===== src/rtl/bsk_prm_pkg.sv =====
// Shared types and constants for the BskPRM host-side sequencer.
// Latency: n/a (definitions only).
// Backpressure: n/a (definitions only).
package bsk_prm_pkg;

    // Slave handshake values
    localparam logic [7:0] PASSWORD   = 8'hA6;
    localparam logic [7:0] ENABLE_KEY = 8'hE1;

    // Bus phase lengths in clocks, each 1..15
    localparam int T_SETUP  = 2;
    localparam int T_STROBE = 4;
    localparam int T_HOLD   = 2;

    // Enable attempts before giving up
    localparam logic [1:0] MAX_RETRY = 2'd3;

    // Register map of the slave
    localparam logic [1:0] ADDR_TEST   = 2'b00;
    localparam logic [1:0] ADDR_CMD_LO = 2'b00;
    localparam logic [1:0] ADDR_CMD_HI = 2'b01;
    localparam logic [1:0] ADDR_IND    = 2'b10;
    localparam logic [1:0] ADDR_CTRL   = 2'b11;

    // Phase counter reload values (counts down to zero)
    localparam logic [3:0] CNT_SETUP  = 4'(T_SETUP - 1);
    localparam logic [3:0] CNT_STROBE = 4'(T_STROBE - 1);
    localparam logic [3:0] CNT_HOLD   = 4'(T_HOLD - 1);

    typedef enum logic [2:0] {
        ST_ENABLE,
        ST_CHECK,
        ST_IDLE,
        ST_CMD_LO,
        ST_CMD_HI,
        ST_IND,
        ST_FAULT
    } state_t;

    typedef enum logic [1:0] {
        PH_IDLE,
        PH_SETUP,
        PH_STROBE,
        PH_HOLD
    } phase_t;

endpackage


===== src/rtl/bsk_bus_cycle.sv =====
// Single PRM bus transaction engine: SETUP, STROBE, HOLD phases with CS/address/data held throughout.
// Latency: T_SETUP+T_STROBE+T_HOLD clocks per transaction; done is high during the last HOLD clock.
// Backpressure: start is taken when idle or when done is high, giving back-to-back cycles with no gap.
module bsk_bus_cycle
    import bsk_prm_pkg::*;
(
    input  logic        iClk,
    input  logic        iRes,
    input  logic        i_start,
    input  logic        i_rnw,
    input  logic [1:0]  i_addr,
    input  logic [15:0] i_wdata,
    input  logic [15:0] i_rd_d,
    output logic        o_done,
    output logic        o_idle,
    output logic [15:0] o_rdata,
    output logic        o_cs_n,
    output logic [1:0]  o_a,
    output logic        o_wr_n,
    output logic        o_rd_n,
    output logic [15:0] o_d,
    output logic        o_doe
);

    phase_t      r_phase;
    logic [3:0]  r_cnt;
    logic        r_rnw;
    logic [1:0]  r_addr;
    logic [15:0] r_wdata;
    logic [15:0] r_rdata;

    assign o_idle  = (r_phase == PH_IDLE);
    assign o_done  = (r_phase == PH_HOLD) && (r_cnt == 4'd0);
    assign o_rdata = r_rdata;

    // Pins decode straight from registered phase state, so reset clears them on the next edge
    assign o_cs_n = (r_phase == PH_IDLE);
    assign o_a    = r_addr;
    assign o_wr_n = !((r_phase == PH_STROBE) && !r_rnw);
    assign o_rd_n = !((r_phase == PH_STROBE) && r_rnw);
    assign o_d    = r_wdata;
    assign o_doe  = (r_phase != PH_IDLE) && !r_rnw;

    // Phase sequencer; read data is captured on the edge that closes the last STROBE clock
    always_ff @(posedge iClk) begin
        if (iRes) begin
            r_phase <= PH_IDLE;
            r_cnt   <= 4'd0;
            r_rnw   <= 1'b0;
            r_addr  <= 2'b00;
            r_wdata <= 16'h0000;
            r_rdata <= 16'h0000;
        end else if (i_start && (o_idle || o_done)) begin
            r_phase <= PH_SETUP;
            r_cnt   <= CNT_SETUP;
            r_rnw   <= i_rnw;
            r_addr  <= i_addr;
            if (!i_rnw) begin
                r_wdata <= i_wdata;
            end
        end else begin
            case (r_phase)
                PH_SETUP: begin
                    if (r_cnt == 4'd0) begin
                        r_phase <= PH_STROBE;
                        r_cnt   <= CNT_STROBE;
                    end else begin
                        r_cnt <= r_cnt - 4'd1;
                    end
                end
                PH_STROBE: begin
                    if (r_cnt == 4'd0) begin
                        r_phase <= PH_HOLD;
                        r_cnt   <= CNT_HOLD;
                        if (r_rnw) begin
                            r_rdata <= i_rd_d;
                        end
                    end else begin
                        r_cnt <= r_cnt - 4'd1;
                    end
                end
                PH_HOLD: begin
                    if (r_cnt == 4'd0) begin
                        r_phase <= PH_IDLE;
                    end else begin
                        r_cnt <= r_cnt - 4'd1;
                    end
                end
                default: begin
                    r_phase <= PH_IDLE;
                end
            endcase
        end
    end

endmodule


===== src/rtl/bsk_prm_seq.sv =====
// Host sequencer for the BskPRM slave: unlock, then write each command as byte/complement pairs plus indication word.
// Latency: accept edge to oDone pulse is 3N+1 clocks (N = setup+strobe+hold); oCmdReady returns the clock after oDone.
// Backpressure: oCmdReady only in IDLE; define BSK_PRM_SEQ_READBACK_EN to add the unlock read-back check, oErr and FAULT.
module bsk_prm_seq
    import bsk_prm_pkg::*;
(
    input  logic        iClk,
    input  logic        iRes,
    input  logic        iCmdValid,
    output logic        oCmdReady,
    input  logic [15:0] iCmd,
    input  logic [15:0] iInd,
    output logic        oDone,
    output logic        oBusy,
    output logic        oErr,
    output logic        oCS,
    output logic [1:0]  oA,
    output logic        oWr,
    output logic        oRd,
    output logic [15:0] oD,
    output logic        oDOe,
    input  logic [15:0] iD
);

    state_t      r_state;
    state_t      w_next;
    logic [15:0] r_cmd;
    logic [15:0] r_ind;
    logic        r_done;

    logic        w_req;
    logic        w_start;
    logic        w_rnw;
    logic [1:0]  w_addr;
    logic [15:0] w_wdata;
    logic        w_eng_done;
    logic        w_eng_idle;
    logic [15:0] w_rdata;
    logic        w_accept;

    // Ready is held off for the oDone cycle so the two never overlap
    assign oCmdReady = (r_state == ST_IDLE) && !r_done;
    assign w_accept  = iCmdValid && oCmdReady;
    assign oBusy     = (r_state != ST_IDLE);
    assign oDone     = r_done;

`ifdef BSK_PRM_SEQ_READBACK_EN
    logic       w_pass;
    logic [1:0] r_retry;
    logic       r_err;

    assign w_pass = (w_rdata[15:8] == PASSWORD) && !w_rdata[0];
    assign oErr   = r_err;

    // Sticky error and retry count, both updated when a CHECK read fails
    always_ff @(posedge iClk) begin
        if (iRes) begin
            r_retry <= 2'd0;
            r_err   <= 1'b0;
        end else if ((r_state == ST_CHECK) && w_eng_done && !w_pass) begin
            r_retry <= r_retry + 2'd1;
            r_err   <= 1'b1;
        end
    end
`else
    logic w_unused_rdata;

    assign w_unused_rdata = ^w_rdata;
    assign oErr           = 1'b0;
`endif

    // Next-state logic; every bus state advances when its transaction finishes
    always_comb begin
        w_next = r_state;
        case (r_state)
            ST_ENABLE: begin
                if (w_eng_done) begin
`ifdef BSK_PRM_SEQ_READBACK_EN
                    w_next = ST_CHECK;
`else
                    w_next = ST_IDLE;
`endif
                end
            end
            ST_CHECK: begin
`ifdef BSK_PRM_SEQ_READBACK_EN
                if (w_eng_done) begin
                    if (w_pass) begin
                        w_next = ST_IDLE;
                    end else if (r_retry == MAX_RETRY - 2'd1) begin
                        w_next = ST_FAULT;
                    end else begin
                        w_next = ST_ENABLE;
                    end
                end
`else
                w_next = ST_ENABLE;
`endif
            end
            ST_IDLE:   if (w_accept)   w_next = ST_CMD_LO;
            ST_CMD_LO: if (w_eng_done) w_next = ST_CMD_HI;
            ST_CMD_HI: if (w_eng_done) w_next = ST_IND;
            ST_IND:    if (w_eng_done) w_next = ST_IDLE;
            ST_FAULT:  w_next = ST_FAULT;
            default:   w_next = ST_ENABLE;
        endcase
    end

    // Transaction request for the upcoming state; issued on the finishing clock of the previous
    // cycle (zero gap) or, on first entry, once the state register has caught up
    always_comb begin
        w_req   = 1'b0;
        w_rnw   = 1'b0;
        w_addr  = ADDR_CTRL;
        w_wdata = 16'h0000;
        case (w_next)
            ST_ENABLE: begin
                w_req   = 1'b1;
                w_addr  = ADDR_CTRL;
                w_wdata = {8'h00, ENABLE_KEY};
            end
            ST_CHECK: begin
                w_req  = 1'b1;
                w_rnw  = 1'b1;
                w_addr = ADDR_CTRL;
            end
            ST_CMD_LO: begin
                w_req   = 1'b1;
                w_addr  = ADDR_CMD_LO;
                w_wdata = {~r_cmd[7:0], r_cmd[7:0]};
            end
            ST_CMD_HI: begin
                w_req   = 1'b1;
                w_addr  = ADDR_CMD_HI;
                w_wdata = {~r_cmd[15:8], r_cmd[15:8]};
            end
            ST_IND: begin
                w_req   = 1'b1;
                w_addr  = ADDR_IND;
                w_wdata = r_ind;
            end
            default: begin
                w_req = 1'b0;
            end
        endcase
        w_start = w_req && (w_eng_done || ((w_next == r_state) && w_eng_idle));
    end

    // State register, command latches and the completion pulse
    always_ff @(posedge iClk) begin
        if (iRes) begin
            r_state <= ST_ENABLE;
            r_cmd   <= 16'h0000;
            r_ind   <= 16'h0000;
            r_done  <= 1'b0;
        end else begin
            r_state <= w_next;
            r_done  <= (r_state == ST_IND) && w_eng_done;
            if (w_accept) begin
                r_cmd <= iCmd;
                r_ind <= iInd;
            end
        end
    end

    bsk_bus_cycle u_bus (
        .iClk    (iClk),
        .iRes    (iRes),
        .i_start (w_start),
        .i_rnw   (w_rnw),
        .i_addr  (w_addr),
        .i_wdata (w_wdata),
        .i_rd_d  (iD),
        .o_done  (w_eng_done),
        .o_idle  (w_eng_idle),
        .o_rdata (w_rdata),
        .o_cs_n  (oCS),
        .o_a     (oA),
        .o_wr_n  (oWr),
        .o_rd_n  (oRd),
        .o_d     (oD),
        .o_doe   (oDOe)
    );

endmodule


===== config.mk =====
export PLATFORM = asap7
export DESIGN_NAME = bsk_prm_seq
export DESIGN_NICKNAME = d
export VERILOG_FILES = /design/src/rtl/bsk_prm_pkg.sv /design/src/rtl/bsk_bus_cycle.sv /design/src/rtl/bsk_prm_seq.sv
export SDC_FILE = /design/constraint.sdc
export NUM_CORES = 1
export LEC_CHECK = 0
export ABC_AREA = 1
export BUFFER_PORTS_ARGS = -buffer_cell BUFx2_ASAP7_75t_R
export CORE_ASPECT_RATIO = 0.9
export CORE_UTILIZATION = 45
export CORNER = TC
export CTS_CLUSTER_DIAMETER = 10
export DETAILED_ROUTE_END_ITERATION = 8
export HOLD_SLACK_MARGIN = 2.0
export PLACE_DENSITY_LB_ADDON = 0.15
export SLEW_MARGIN = 30
export SYNTH_ARGS = -nofsm -noshare
export SYNTH_HDL_FRONTEND = slang
export SYNTH_SLANG_ARGS = --single-unit

===== constraint.sdc =====
# times in ps, capacitances in fF
create_clock -name iClk -period 390 [get_ports iClk]
set_input_delay 19.5 -clock iClk [delete_from_list [all_inputs] [get_ports iClk]]
set_output_delay 19.5 -clock iClk [all_outputs]
set_load 10 [all_outputs]

==> results.rst, run 1 <==
.. list-table::
   :header-rows: 1

   * - Metric
     - Value
   * - Result of the run
     - completed
   * - Library cell with the highest instance count after synthesis
     - OA21x2_ASAP7_75t_R
   * - IO Count
     - 77
   * - Via total after detailed routing
     - 3223
   * - Setup ws final
     - 22.2 ps
   * - Post-synthesis to final-layout area growth
     - 20.8%
   * - Leak Pwr
     - 52.5 nW
   * - Routed length per instance
     - 1.55 um
   * - Fraction of power consumed by sequential logic
     - 34.9%
   * - Top achievable clock speed
     - 2720 MHz
   * - Worst-case hold slack
     - 12.0 ps
   * - Setup repair after global routing missed its margin
     - false
   * - Fraction of power spent switching nets
     - 39.9%
   * - Final max-slew violation count
     - 0
   * - Net switching power of the design
     - 257 uW
   * - Number of warnings reported in the yosys synthesis log
     - 1
   * - Via density per instance
     - 5.98
   * - TNS Setup
     - 0 ps
   * - Post-synth top cells
     - OA21x2_ASAP7_75t_R (65), INVx1_ASAP7_75t_R (63), DFFHQNx1_ASAP7_75t_R (60)
   * - Post-Route Skew
     - 3.60 ps
   * - Minimum period implied by the final worst setup slack
     - 368 ps
   * - Fraction of the yosys area taken by sequential cells
     - 37.7%
   * - Area fraction of the dominant cell type after synthesis
     - 37.7%
   * - Sequential cell area in the final layout
     - 17.5 um^2
   * - Power per cell area
     - 11500 nW/um^2
   * - Hold violation count in the final report
     - 0
   * - Post-synthesis cell area
     - 46.4 um^2
   * - Total half-perimeter wirelength after legalization and detailed placement
     - 612 um
   * - TritonCTS buffer count
     - 9
   * - Critical Path Source Type
     - flip-flop
   * - Int Pwr
     - 387 uW
   * - Residual antenna-violating net count after detailed routing
     - 0
   * - Clock sink count
     - 60
   * - Category of the most critical setup path
     - flip-flop to flip-flop
   * - Worst slack, placed
     - 20.9 ps
   * - Max transition margin
     - 46.2%
   * - Root buffer selected by CTS
     - BUFx4_ASAP7_75t_R
   * - Endpoint required time on the critical path
     - 439 ps
   * - Worst slew pin tran
     - 172 ps
   * - DRC violation count after routing
     - 0
   * - Worst Setup End Kind
     - flip-flop
   * - Total GRT Usage
     - 7.28%
   * - Quantity of I/O buffers inserted on ports
     - 58
   * - Overall die area
     - 148 um^2
   * - Post-Synthesis Mean Instance Area
     - 0.124 um^2
   * - Unique masters post-synth
     - 31
   * - TritonRoute pass-1 iters
     - 4
   * - Post-layout nets
     - 515
   * - Share of cells above drive strength 1
     - 43.5%
   * - Portion of the clock cycle consumed by the worst path in the final layout
     - 94.3%
   * - # fillers
     - 573
   * - Layout Utilization
     - 55.8%
   * - Sum of overflow across all layers after global routing
     - 0
   * - Post-synth top area cell
     - DFFHQNx1_ASAP7_75t_R
   * - Vert. Die Dim
     - 11.6 um
   * - Initial DRC count
     - 45
   * - Total of max-cap violations
     - 0
   * - PnR Total Power
     - 644 uW
   * - Total of endpoints with negative setup slack in the final report
     - 0
   * - Predominant post-synthesis flop cell
     - DFFHQNx1_ASAP7_75t_R
   * - H-Tree Depth
     - 3
   * - Worst-path maximum fanout
     - 10
   * - Arrival time at the worst endpoint
     - 416 ps
   * - Synth Register Bits
     - 60
   * - Number of cells produced by synthesis
     - 374
   * - Post-Syn Nets
     - 425
   * - Peak supply drop
     - 3980 uV
   * - Combinational group share of total power
     - 40.8%
   * - Global placer's final weighted congestion
     - 0.524
   * - Initial core utilization
     - 46.2%
   * - Standard-cell rows
     - 35
   * - Total wirelength of the detailed-routed design
     - 838 um
   * - Path category of the worst min-delay check
     - input port to flip-flop
   * - Core ar.
     - 101 um^2
   * - Number of diodes
     - 0
   * - Async set-or-reset flop fraction in the synthesized netlist
     - 0%
   * - Maximum number of pins on one net before global-route repair
     - 44
   * - Clock latency on the worst-skew pair
     - 61 ps
   * - CTS clock-pin slew for the worst setup and hold paths
     - 21 ps
   * - Width of the die
     - 12.7 um
   * - Synth area leaders
     - DFFHQNx1_ASAP7_75t_R (38%), OA21x2_ASAP7_75t_R (14%), OAI21x1_ASAP7_75t_R (9.5%)
   * - Wire length of the first global-routing pass
     - 1420 um
   * - Post-cts gate resize count
     - 0
   * - Maximum buffer depth of the clock tree
     - 2
   * - Clock tree from TritonCTS
     - done
   * - Via count of the first global-routing pass
     - 3193
   * - Multi-input combinational cell area
     - 23.7 um^2
   * - Part of the power in the clock network
     - 24.3%
-- placed cells by master (no fill, tap or decap), drive strengths merged --
| master | netlist | final |
|---|---|---|
| AND2 | 2 | 2 |
| AND3 | 7 | 7 |
| AO21 | 5 | 5 |
| AO22 | 13 | 13 |
| AO32 | 1 | 1 |
| AOI21 | 19 | 19 |
| AOI211 | 1 | 1 |
| AOI22 | 3 | 3 |
| BUF | 23 | 116 |
| DFFHQN | 60 | 60 |
| INV | 70 | 72 |
| NAND2 | 15 | 15 |
| NAND3 | 4 | 4 |
| NOR2 | 39 | 39 |
| NOR3 | 1 | 1 |
| OA21 | 65 | 65 |
| OA22 | 1 | 1 |
| OAI21 | 38 | 38 |
| OAI22 | 1 | 1 |
| OR3 | 2 | 2 |
| TIEHI | 1 | 1 |
| TIELO | 1 | 1 |
| XNOR2 | 1 | 1 |
| XOR2 | 1 | 1 |
-- worst max-delay path, cell delays in order (launching register included) --
cell and delay (ps):
DFFHQNx1_ASAP7_75t_R 69, NAND2x2_ASAP7_75t_R 33, NOR2x2_ASAP7_75t_R 29, NAND2x2_ASAP7_75t_R 20
NAND2x1_ASAP7_75t_R 15, NAND2x2_ASAP7_75t_R 20, INVx3_ASAP7_75t_R 13, NAND2x2_ASAP7_75t_R 15
NOR2x2_ASAP7_75t_R 24, AOI21x1_ASAP7_75t_R 22, NOR2x1_ASAP7_75t_R 21, INVx2_ASAP7_75t_R 32
NOR2x1_ASAP7_75t_R 23, NOR2x1_ASAP7_75t_R 12
-- final timing paths --
check                  from            to  slack (ps)  cells after the start
min                 iInd[1]      r_ind[1]          12                      4
max reg2reg  u_bus.r_cnt[0]  u_bus.o_d[5]          22                     13
min reg2reg    u_bus.o_a[1]  u_bus.o_a[1]          54                      1
max          u_bus.r_cnt[0]  u_bus.o_d[5]          22                     13
-- through the flow --
stage                     area (um^2)  std cells
after floorplan                  46.4        374
after global placement           51.7        490
after CTS                        56.1        539
after global routing             56.1        539
after detailed placement         51.7        490
final                            56.1        539
-- cell type report --
cell class              instances  share of cell area [%]
flip-flops and latches         60                    31.2
well taps                      70                    3.64
clock inverters                 2                   0.260
inverters                      70                    5.69
tie cells                       2                   0.156
multi-input cells             219                    42.3
repair buffers                102                    13.5
clock buffers                  14                    3.25
-- power by group through the flow --
stage | Combinational (mW) | Clock, mW | Sequential, mW
after global routing | 0.275 | 0.165 | 0.226
after floorplan | 0.231 | 0 | 0.232
after CTS | 0.265 | 0.159 | 0.225
after detailed placement | 0.259 | 0 | 0.233
after global placement | 0.258 | 0 | 0.233
final | 0.263 | 0.157 | 0.225
-- timing repair --
action	4_1_cts	5_1_grt
setup buffers	0	0
endpoints found under the hold margin	43	0
hold buffers	33	0
endpoints found under the setup margin	0	0
-- kinds of logic (layout without fill, tap and decap cells) --
group,Yosys count,count (layout),synth area share (%)
flops,60,60,37.7
simple gates,70,70,15.0
other cells,2,2,0.188
buf+inv,93,188,11.1
compound gates,147,147,35.4
xor+xnor,2,2,0.691
-- registers in the layout (all words and copies together), names as in the netlist --
name           flops
r_cmd             16
r_ind             16
u_bus.o_d         16
u_bus.r_cnt        4
r_state            3
u_bus.o_a          2
u_bus.r_phase      2
oDone              1
-- routing by layer --
metal,vias to the layer above,wire length [um],track usage [%]
M3,109,376,13.6
M4,38,52,2.62
M7,-,0,0
M1,1390,-,-
M5,0,34,2.59
M6,0,0,0
M2,1686,375,16.9
Power figures use the tool's default switching activity.
==> run 2: changes to the inputs <==
CORE_UTILIZATION = 55   (was 45)
==> run 2 against run 1 <==
Against the previous run: setup slack lost 3.9 ps; global-route usage grew 1.4 points; final cell count shrank 0.37%; fmax shrank 1.0%; clock-buffer cell count shrank 1; utilization grew 14 points; via count grew 3.1%.
==> results.rst, run 2 (synthesis gave the netlist of run 1 again) <==
.. list-table::
   :header-rows: 1

   * - Metric
     - Value
   * - Top achievable clock speed
     - 2690 MHz (-1.0%)
   * - Worst Setup End Kind
     - flip-flop
   * - Category of the most critical setup path
     - flip-flop to flip-flop
   * - Width of the die
     - 11.7 um (-8.0%)
   * - Total wirelength of the detailed-routed design
     - 836 um (-0.24%)
   * - Overall die area
     - 125 um^2 (-15%)
   * - Quantity of I/O buffers inserted on ports
     - 58 (unchanged)
   * - Worst slack, placed
     - 12.1 ps (-8.81 ps)
   * - Total of endpoints with negative setup slack in the final report
     - 0 (unchanged)
   * - Leak Pwr
     - 52.7 nW (+0.38%)
   * - Crit path from
     - r_state[0]
   * - Via density per instance
     - 6.19 (+3.5%)
   * - DRC violation count after routing
     - 0 (unchanged)
   * - Max transition margin
     - 51.7% (+5.4 points)
   * - Sum of overflow across all layers after global routing
     - 0 (unchanged)
   * - Via total after detailed routing
     - 3323 (+3.1%)
   * - Via count of the first global-routing pass
     - 3171 (-0.69%)
   * - Clock sink count
     - 60 (unchanged)
   * - Clock tree from TritonCTS
     - done
   * - Total of max-cap violations
     - 0 (unchanged)
   * - Wire length of the first global-routing pass
     - 1400 um (-1.3%)
   * - Internal reg-to-reg setup slack
     - 18 ps (-4 ps)
   * - Initial core utilization
     - 57.7% (+12 points)
   * - End point of the critical path
     - u_bus.o_d[6]
   * - Setup ws final
     - 18.3 ps (-3.89 ps)
   * - Setup repair after global routing missed its margin
     - false
   * - Final max-slew violation count
     - 0 (unchanged)
   * - Reg2Reg Capture Point
     - u_bus.o_d[6]
   * - Result of the run
     - completed
   * - TritonRoute pass-1 iters
     - 4 (unchanged)
   * - Most frequent cells in the layout
     - BUFx2_ASAP7_75t_R (103), OA21x2_ASAP7_75t_R (65), INVx1_ASAP7_75t_R (62)
   * - Total half-perimeter wirelength after legalization and detailed placement
     - 606 um (-0.93%)
   * - Residual antenna-violating net count after detailed routing
     - 0 (unchanged)
   * - Share of cells above drive strength 1
     - 44.2% (+0.71 points)
   * - IO Count
     - 77 (unchanged)
   * - Worst slew pin tran
     - 155 ps (-17.4 ps)
   * - Worst-case hold slack
     - 7.00 ps (-5.01 ps)
   * - Post-synthesis to final-layout area growth
     - 20.4%
   * - Minimum period implied by the final worst setup slack
     - 372 ps (+3.89 ps)
   * - Most common library cell in the layout ignoring fill and taps
     - BUFx2_ASAP7_75t_R
   * - Portion of the clock cycle consumed by the worst path in the final layout
     - 95.3% (+1.0 points)
   * - H-Tree Depth
     - 3 (unchanged)
   * - Vert. Die Dim
     - 10.7 um (-7.9%)
   * - TNS Setup
     - 0 ps (unchanged)
   * - Routed length per instance
     - 1.56 um (+0.13%)
   * - Power per cell area
     - 11000 nW/um^2 (-4.3%)
   * - Peak supply drop
     - 4960 uV (+24%)
   * - Post-Route Skew
     - 4.90 ps (+1.30 ps)
   * - Maximum number of pins on one net before global-route repair
     - 41 (-6.8%)
   * - R2R Path Start
     - r_state[0]
   * - Total GRT Usage
     - 8.69% (+1.4 points)
   * - Critical Path Source Type
     - flip-flop
   * - Endpoint required time on the critical path
     - 438 ps (about the same)
   * - Global placer's final weighted congestion
     - 0.522 (-0.51%)
   * - Post-layout nets
     - 521 (+1.2%)
   * - CTS clock-pin slew for the worst setup and hold paths
     - 33 ps (+12 ps)
   * - Initial DRC count
     - 74 (+64%)
   * - Worst Reg-to-Reg Cells
     - 12 (-1)
   * - Number of diodes
     - 0 (unchanged)
   * - Worst-path maximum fanout
     - 10 (unchanged)
   * - Clock latency on the worst-skew pair
     - 62 ps (about the same)
   * - Maximum buffer depth of the clock tree
     - 2 (unchanged)
   * - Standard-cell rows
     - 31 (-11%)
   * - Hold violation count in the final report
     - 0 (unchanged)
   * - Root buffer selected by CTS
     - BUFx2_ASAP7_75t_R
   * - Core ar.
     - 80.5 um^2 (-20%)
   * - Path category of the worst min-delay check
     - input port to flip-flop
   * - PnR Total Power
     - 614 uW (-4.7%)
   * - TritonCTS buffer count
     - 9 (unchanged)
   * - Arrival time at the worst endpoint
     - 419 ps (+3 ps)
-- run 2: repair_timing --
item / CTS / global route
hold buffers: 33 / 1
endpoints found under the setup margin: 0 / 9
setup buffers: 0 / 1
resized for setup: 0 / 1
hold endpoints to repair: 45 / 1
-- run 2: power breakdown --
part / leakage (nW) / total, mW / switching, mW / internal (mW)
Combinational: 37.9 / 0.272 / 0.184 / 0.0884
Clock: 1.59 / 0.119 / 0.0662 / 0.0524
Sequential: 13.2 / 0.223 / 0.00917 / 0.214
Total: 52.7 / 0.614 / 0.259 / 0.355
-- run 2: layout make-up --
class,count,area (um^2)
tap,62,1.81
inverter,70,3.21
timing repair buffer,108,8.16
multi-input combinational,219,23.7
clock inverter,3,0.219
fill,461,24.5
sequential,60,17.5
clock buffer,13,1.21
tie,2,0.0875
-- run 2: worst min path at each step --
stage                       startpoint           end  slack (ps)  depth (start not counted)
after floorplan                   iRes  u_bus.o_d[3]          38                          2
after global placement    u_bus.o_a[1]  u_bus.o_a[1]          53                          1
after detailed placement  u_bus.o_a[1]  u_bus.o_a[1]          54                          1
after CTS                      iInd[4]      r_ind[4]           5                          4
after global routing           iInd[4]      r_ind[4]           2                          4
final                          iInd[9]      r_ind[9]           7                          4
-- run 2: layer usage --
| layer | vias up | global-route usage, % | routed length, um | share of wire, % |
|---|---|---|---|---|
| M5 | 0 | 2.91 | 30 | 3.6 |
| M4 | 38 | 3.32 | 70 | 8.4 |
| M6 | 0 | 0 | 0 | 0 |
| M1 | 1402 | - | - | - |
| M7 | - | 0 | 0 | 0 |
| M3 | 136 | 16.8 | 392 | 47 |
| M2 | 1747 | 19.3 | 343 | 41 |
-- run 2: critical path: stages, from the launching register on --
cell and delay (ps):
DFFHQNx1_ASAP7_75t_R 76, INVx2_ASAP7_75t_R 31, AND3x1_ASAP7_75t_R 44, NAND2x1_ASAP7_75t_R 19
NAND2x2_ASAP7_75t_R 17, INVx2_ASAP7_75t_R 11, NAND2x2_ASAP7_75t_R 16, NOR2x2_ASAP7_75t_R 18
AOI21x1_ASAP7_75t_R 19, NOR2x1_ASAP7_75t_R 34, INVx3_ASAP7_75t_R 34, NOR2x1_ASAP7_75t_R 21
NOR2x1_ASAP7_75t_R 12
-- run 2: stage by stage --
stage | util (%) | area, um^2 | std cells
after floorplan | - | 46.4 | 374
after global placement | 64.5 | 51.9 | 486
after detailed placement | 64.5 | 51.9 | 486
after CTS | 69.3 | 55.7 | 535
after global routing | 69.5 | 55.9 | 537
final | 69.5 | 55.9 | 537
==> run 3: changes to the inputs <==
CORE_UTILIZATION = 24   (was 55)
==> run 3 against run 2 <==
Against the previous run: non-clock buffer count shrank 2; die area grew 100%; clock-buffer cell count is the same; via count shrank 1.9%; critical path type unchanged; critical endpoint is now u_bus.o_d[10]; highest routed layer unchanged.
==> results.rst, run 3 (synthesis gave the netlist of run 1 again) <==
.. list-table::
   :header-rows: 1

   * - Metric
     - Value
   * - Sum of overflow across all layers after global routing
     - 0 (unchanged)
   * - Via density per instance
     - 5.74 (-7.3%)
   * - Critical Path Source Type
     - flip-flop
   * - Maximum number of pins on one net before global-route repair
     - 46 (+12%)
   * - R2R Path Start
     - r_state[2]
   * - Clock latency on the worst-skew pair
     - 62 ps (about the same)
   * - Routed length per instance
     - 1.79 um (+15%)
   * - Core ar.
     - 190 um^2 (+140%)
   * - Root buffer selected by CTS
     - BUFx4_ASAP7_75t_R
   * - IO Count
     - 77 (unchanged)
   * - Standard-cell rows
     - 48 (+55%)
   * - TritonRoute pass-1 iters
     - 4 (unchanged)
   * - Width of the die
     - 16.7 um (+43%)
   * - Quantity of I/O buffers inserted on ports
     - 58 (unchanged)
   * - Residual antenna-violating net count after detailed routing
     - 0 (unchanged)
   * - Worst slew pin tran
     - 92.9 ps (-61.7 ps)
   * - Worst-path maximum fanout
     - 12 (+2)
   * - Power per cell area
     - 11300 nW/um^2 (+3.0%)
   * - Total of endpoints with negative setup slack in the final report
     - 0 (unchanged)
   * - Overall die area
     - 253 um^2 (+100%)
   * - Result of the run
     - completed
   * - Portion of the clock cycle consumed by the worst path in the final layout
     - 93.5% (-1.8 points)
   * - Via count of the first global-routing pass
     - 3283 (+3.5%)
   * - Top achievable clock speed
     - 2740 MHz (+1.9%)
   * - M4 WL
     - 48 um (-31%)
   * - Number of diodes
     - 0 (unchanged)
   * - Most common library cell in the layout ignoring fill and taps
     - BUFx2_ASAP7_75t_R
   * - Worst Hold End
     - r_ind[13]
   * - Internal reg-to-reg setup slack
     - 25 ps (+7 ps)
   * - Post-layout nets
     - 519 (-0.38%)
   * - Clock tree from TritonCTS
     - done
   * - Total half-perimeter wirelength after legalization and detailed placement
     - 745 um (+23%)
   * - Post-Route Skew
     - 4.25 ps (-0.649 ps)
   * - CTS clock-pin slew for the worst setup and hold paths
     - 22 ps (-11 ps)
   * - M3 layer wire length in the routed design
     - 429 um (+9.4%)
   * - Cell depth of the worst min-delay path
     - 4 (unchanged)
   * - Wire length of the first global-routing pass
     - 1640 um (+17%)
   * - Share of cells above drive strength 1
     - 43.9% (-0.35 points)
   * - Maximum buffer depth of the clock tree
     - 2 (unchanged)
   * - Total GRT Usage
     - 5.23% (-3.5 points)
   * - Path category of the worst min-delay check
     - input port to flip-flop
   * - Hold wc startpoint
     - iInd[13]
   * - Post-synthesis to final-layout area growth
     - 24.0%
   * - Reg2Reg Capture Point
     - u_bus.o_d[10]
   * - # fillers
     - 976 (+110%)
   * - Global placer's final weighted congestion
     - 0.527 (+1.0%)
   * - Hold violation count in the final report
     - 0 (unchanged)
   * - TritonCTS buffer count
     - 9 (unchanged)
   * - Total of max-cap violations
     - 0 (unchanged)
   * - Max transition margin
     - 71.0% (+19 points)
   * - Setup repair after global routing missed its margin
     - false
   * - Vert. Die Dim
     - 15.2 um (+42%)
   * - H-Tree Depth
     - 3 (unchanged)
   * - Initial DRC count
     - 65 (-12%)
   * - Leak Pwr
     - 54.0 nW (+2.3%)
   * - Final max-slew violation count
     - 0 (unchanged)
   * - Worst Reg-to-Reg Cells
     - 11 (-1)
   * - Layout Utilization
     - 30.4% (-39 points)
   * - Endpoint required time on the critical path
     - 438 ps (about the same)
   * - Worst Setup End Kind
     - flip-flop
   * - Category of the most critical setup path
     - flip-flop to flip-flop
   * - Arrival time at the worst endpoint
     - 413 ps (-7 ps)
   * - Initial core utilization
     - 24.5% (-33 points)
   * - TNS Setup
     - 0 ps (unchanged)
   * - Total wirelength of the detailed-routed design
     - 1010 um (+21%)
   * - DRC violation count after routing
     - 0 (unchanged)
   * - Peak supply drop
     - 3030 uV (-39%)
   * - Minimum period implied by the final worst setup slack
     - 365 ps (-6.93 ps)
   * - Via total after detailed routing
     - 3260 (-1.9%)
   * - M2 wire length
     - 494 um (+44%)
   * - Clock sink count
     - 60 (unchanged)
   * - Most frequent cells in the layout
     - BUFx2_ASAP7_75t_R (91), OA21x2_ASAP7_75t_R (65), INVx1_ASAP7_75t_R (62)
-- run 3: stage by stage --
step                      power [mW]  hold slack (ps)  area (um^2)  std cells  setup WS, ps
after global routing           0.677             5.66         57.6        568          2.23
after detailed placement       0.498             54.0         52.5        516          13.2
after CTS                      0.659             8.13         56.8        564          6.94
final                          0.651             9.69         57.6        568          25.3
after floorplan                0.463             38.5         46.4        374          25.3
after global placement         0.497             54.1         52.5        516          16.7
-- run 3: worst max-delay path, cell delays in order, from the launching register on --
cell	delay [ps]
DFFHQNx1_ASAP7_75t_R	82
INVx1_ASAP7_75t_R	27
AND3x1_ASAP7_75t_R	43
NAND2x1_ASAP7_75t_R	19
NAND2x2_ASAP7_75t_R	18
NOR2x1_ASAP7_75t_R	24
AOI21x1_ASAP7_75t_R	18
AOI21x1_ASAP7_75t_R	15
NOR2x1_ASAP7_75t_R	23
BUFx3_ASAP7_75t_R	41
OAI21x1_ASAP7_75t_R	22
AOI21x1_ASAP7_75t_R	14
-- run 3: area by class of cell --
| cell class | count | area (um^2) | share of cell area [%] |
|---|---|---|---|
| Tie cell | 2 | 0.0875 | 0.152 |
| Inverter | 70 | 3.19 | 5.54 |
| Clock buffer | 13 | 1.79 | 3.11 |
| Sequential cell | 60 | 17.5 | 30.4 |
| Tap cell | 96 | 2.80 | 4.86 |
| Timing Repair Buffer | 106 | 8.35 | 14.5 |
| Multi-Input combinational cell | 219 | 23.7 | 41.2 |
| Clock inverter | 2 | 0.146 | 0.253 |
-- run 3: worst max path at each step --
stage	from	endpoint	slack (ps)	cells after the start
2_1_floorplan	u_bus.r_cnt[0]	u_bus.o_d[10]	25	12
6_report	r_state[2]	u_bus.o_d[10]	25	11
3_5_place_dp	u_bus.r_cnt[0]	u_bus.o_d[12]	13	13
3_3_place_gp	u_bus.r_cnt[0]	u_bus.o_d[3]	17	13
4_1_cts	u_bus.r_cnt[0]	u_bus.o_d[12]	7	13
5_1_grt	u_bus.r_cnt[0]	u_bus.o_d[7]	2	13
-- run 3: metal layers --
layer / GRT usage [%] / part of all wire [%]
M2: 12.6 / 49
M3: 9.16 / 42
M4: 1.58 / 4.7
M5: 2.33 / 4.1
M6: 0 / 0
M7: 0 / 0
-- run 3: power breakdown --
part | switching [mW] | leakage [nW] | internal [mW]
Clock | 0.0695 | 2.52 | 0.0888
Combinational | 0.184 | 38.2 | 0.0843
Sequential | 0.0103 | 13.2 | 0.215
-- run 3: timing repair --
action	in CTS	in global routing
setup buffers	0	2
endpoints found under the hold margin	44	0
endpoints found under the setup margin	0	14
gates resized for setup	0	0
hold buffers	33	0
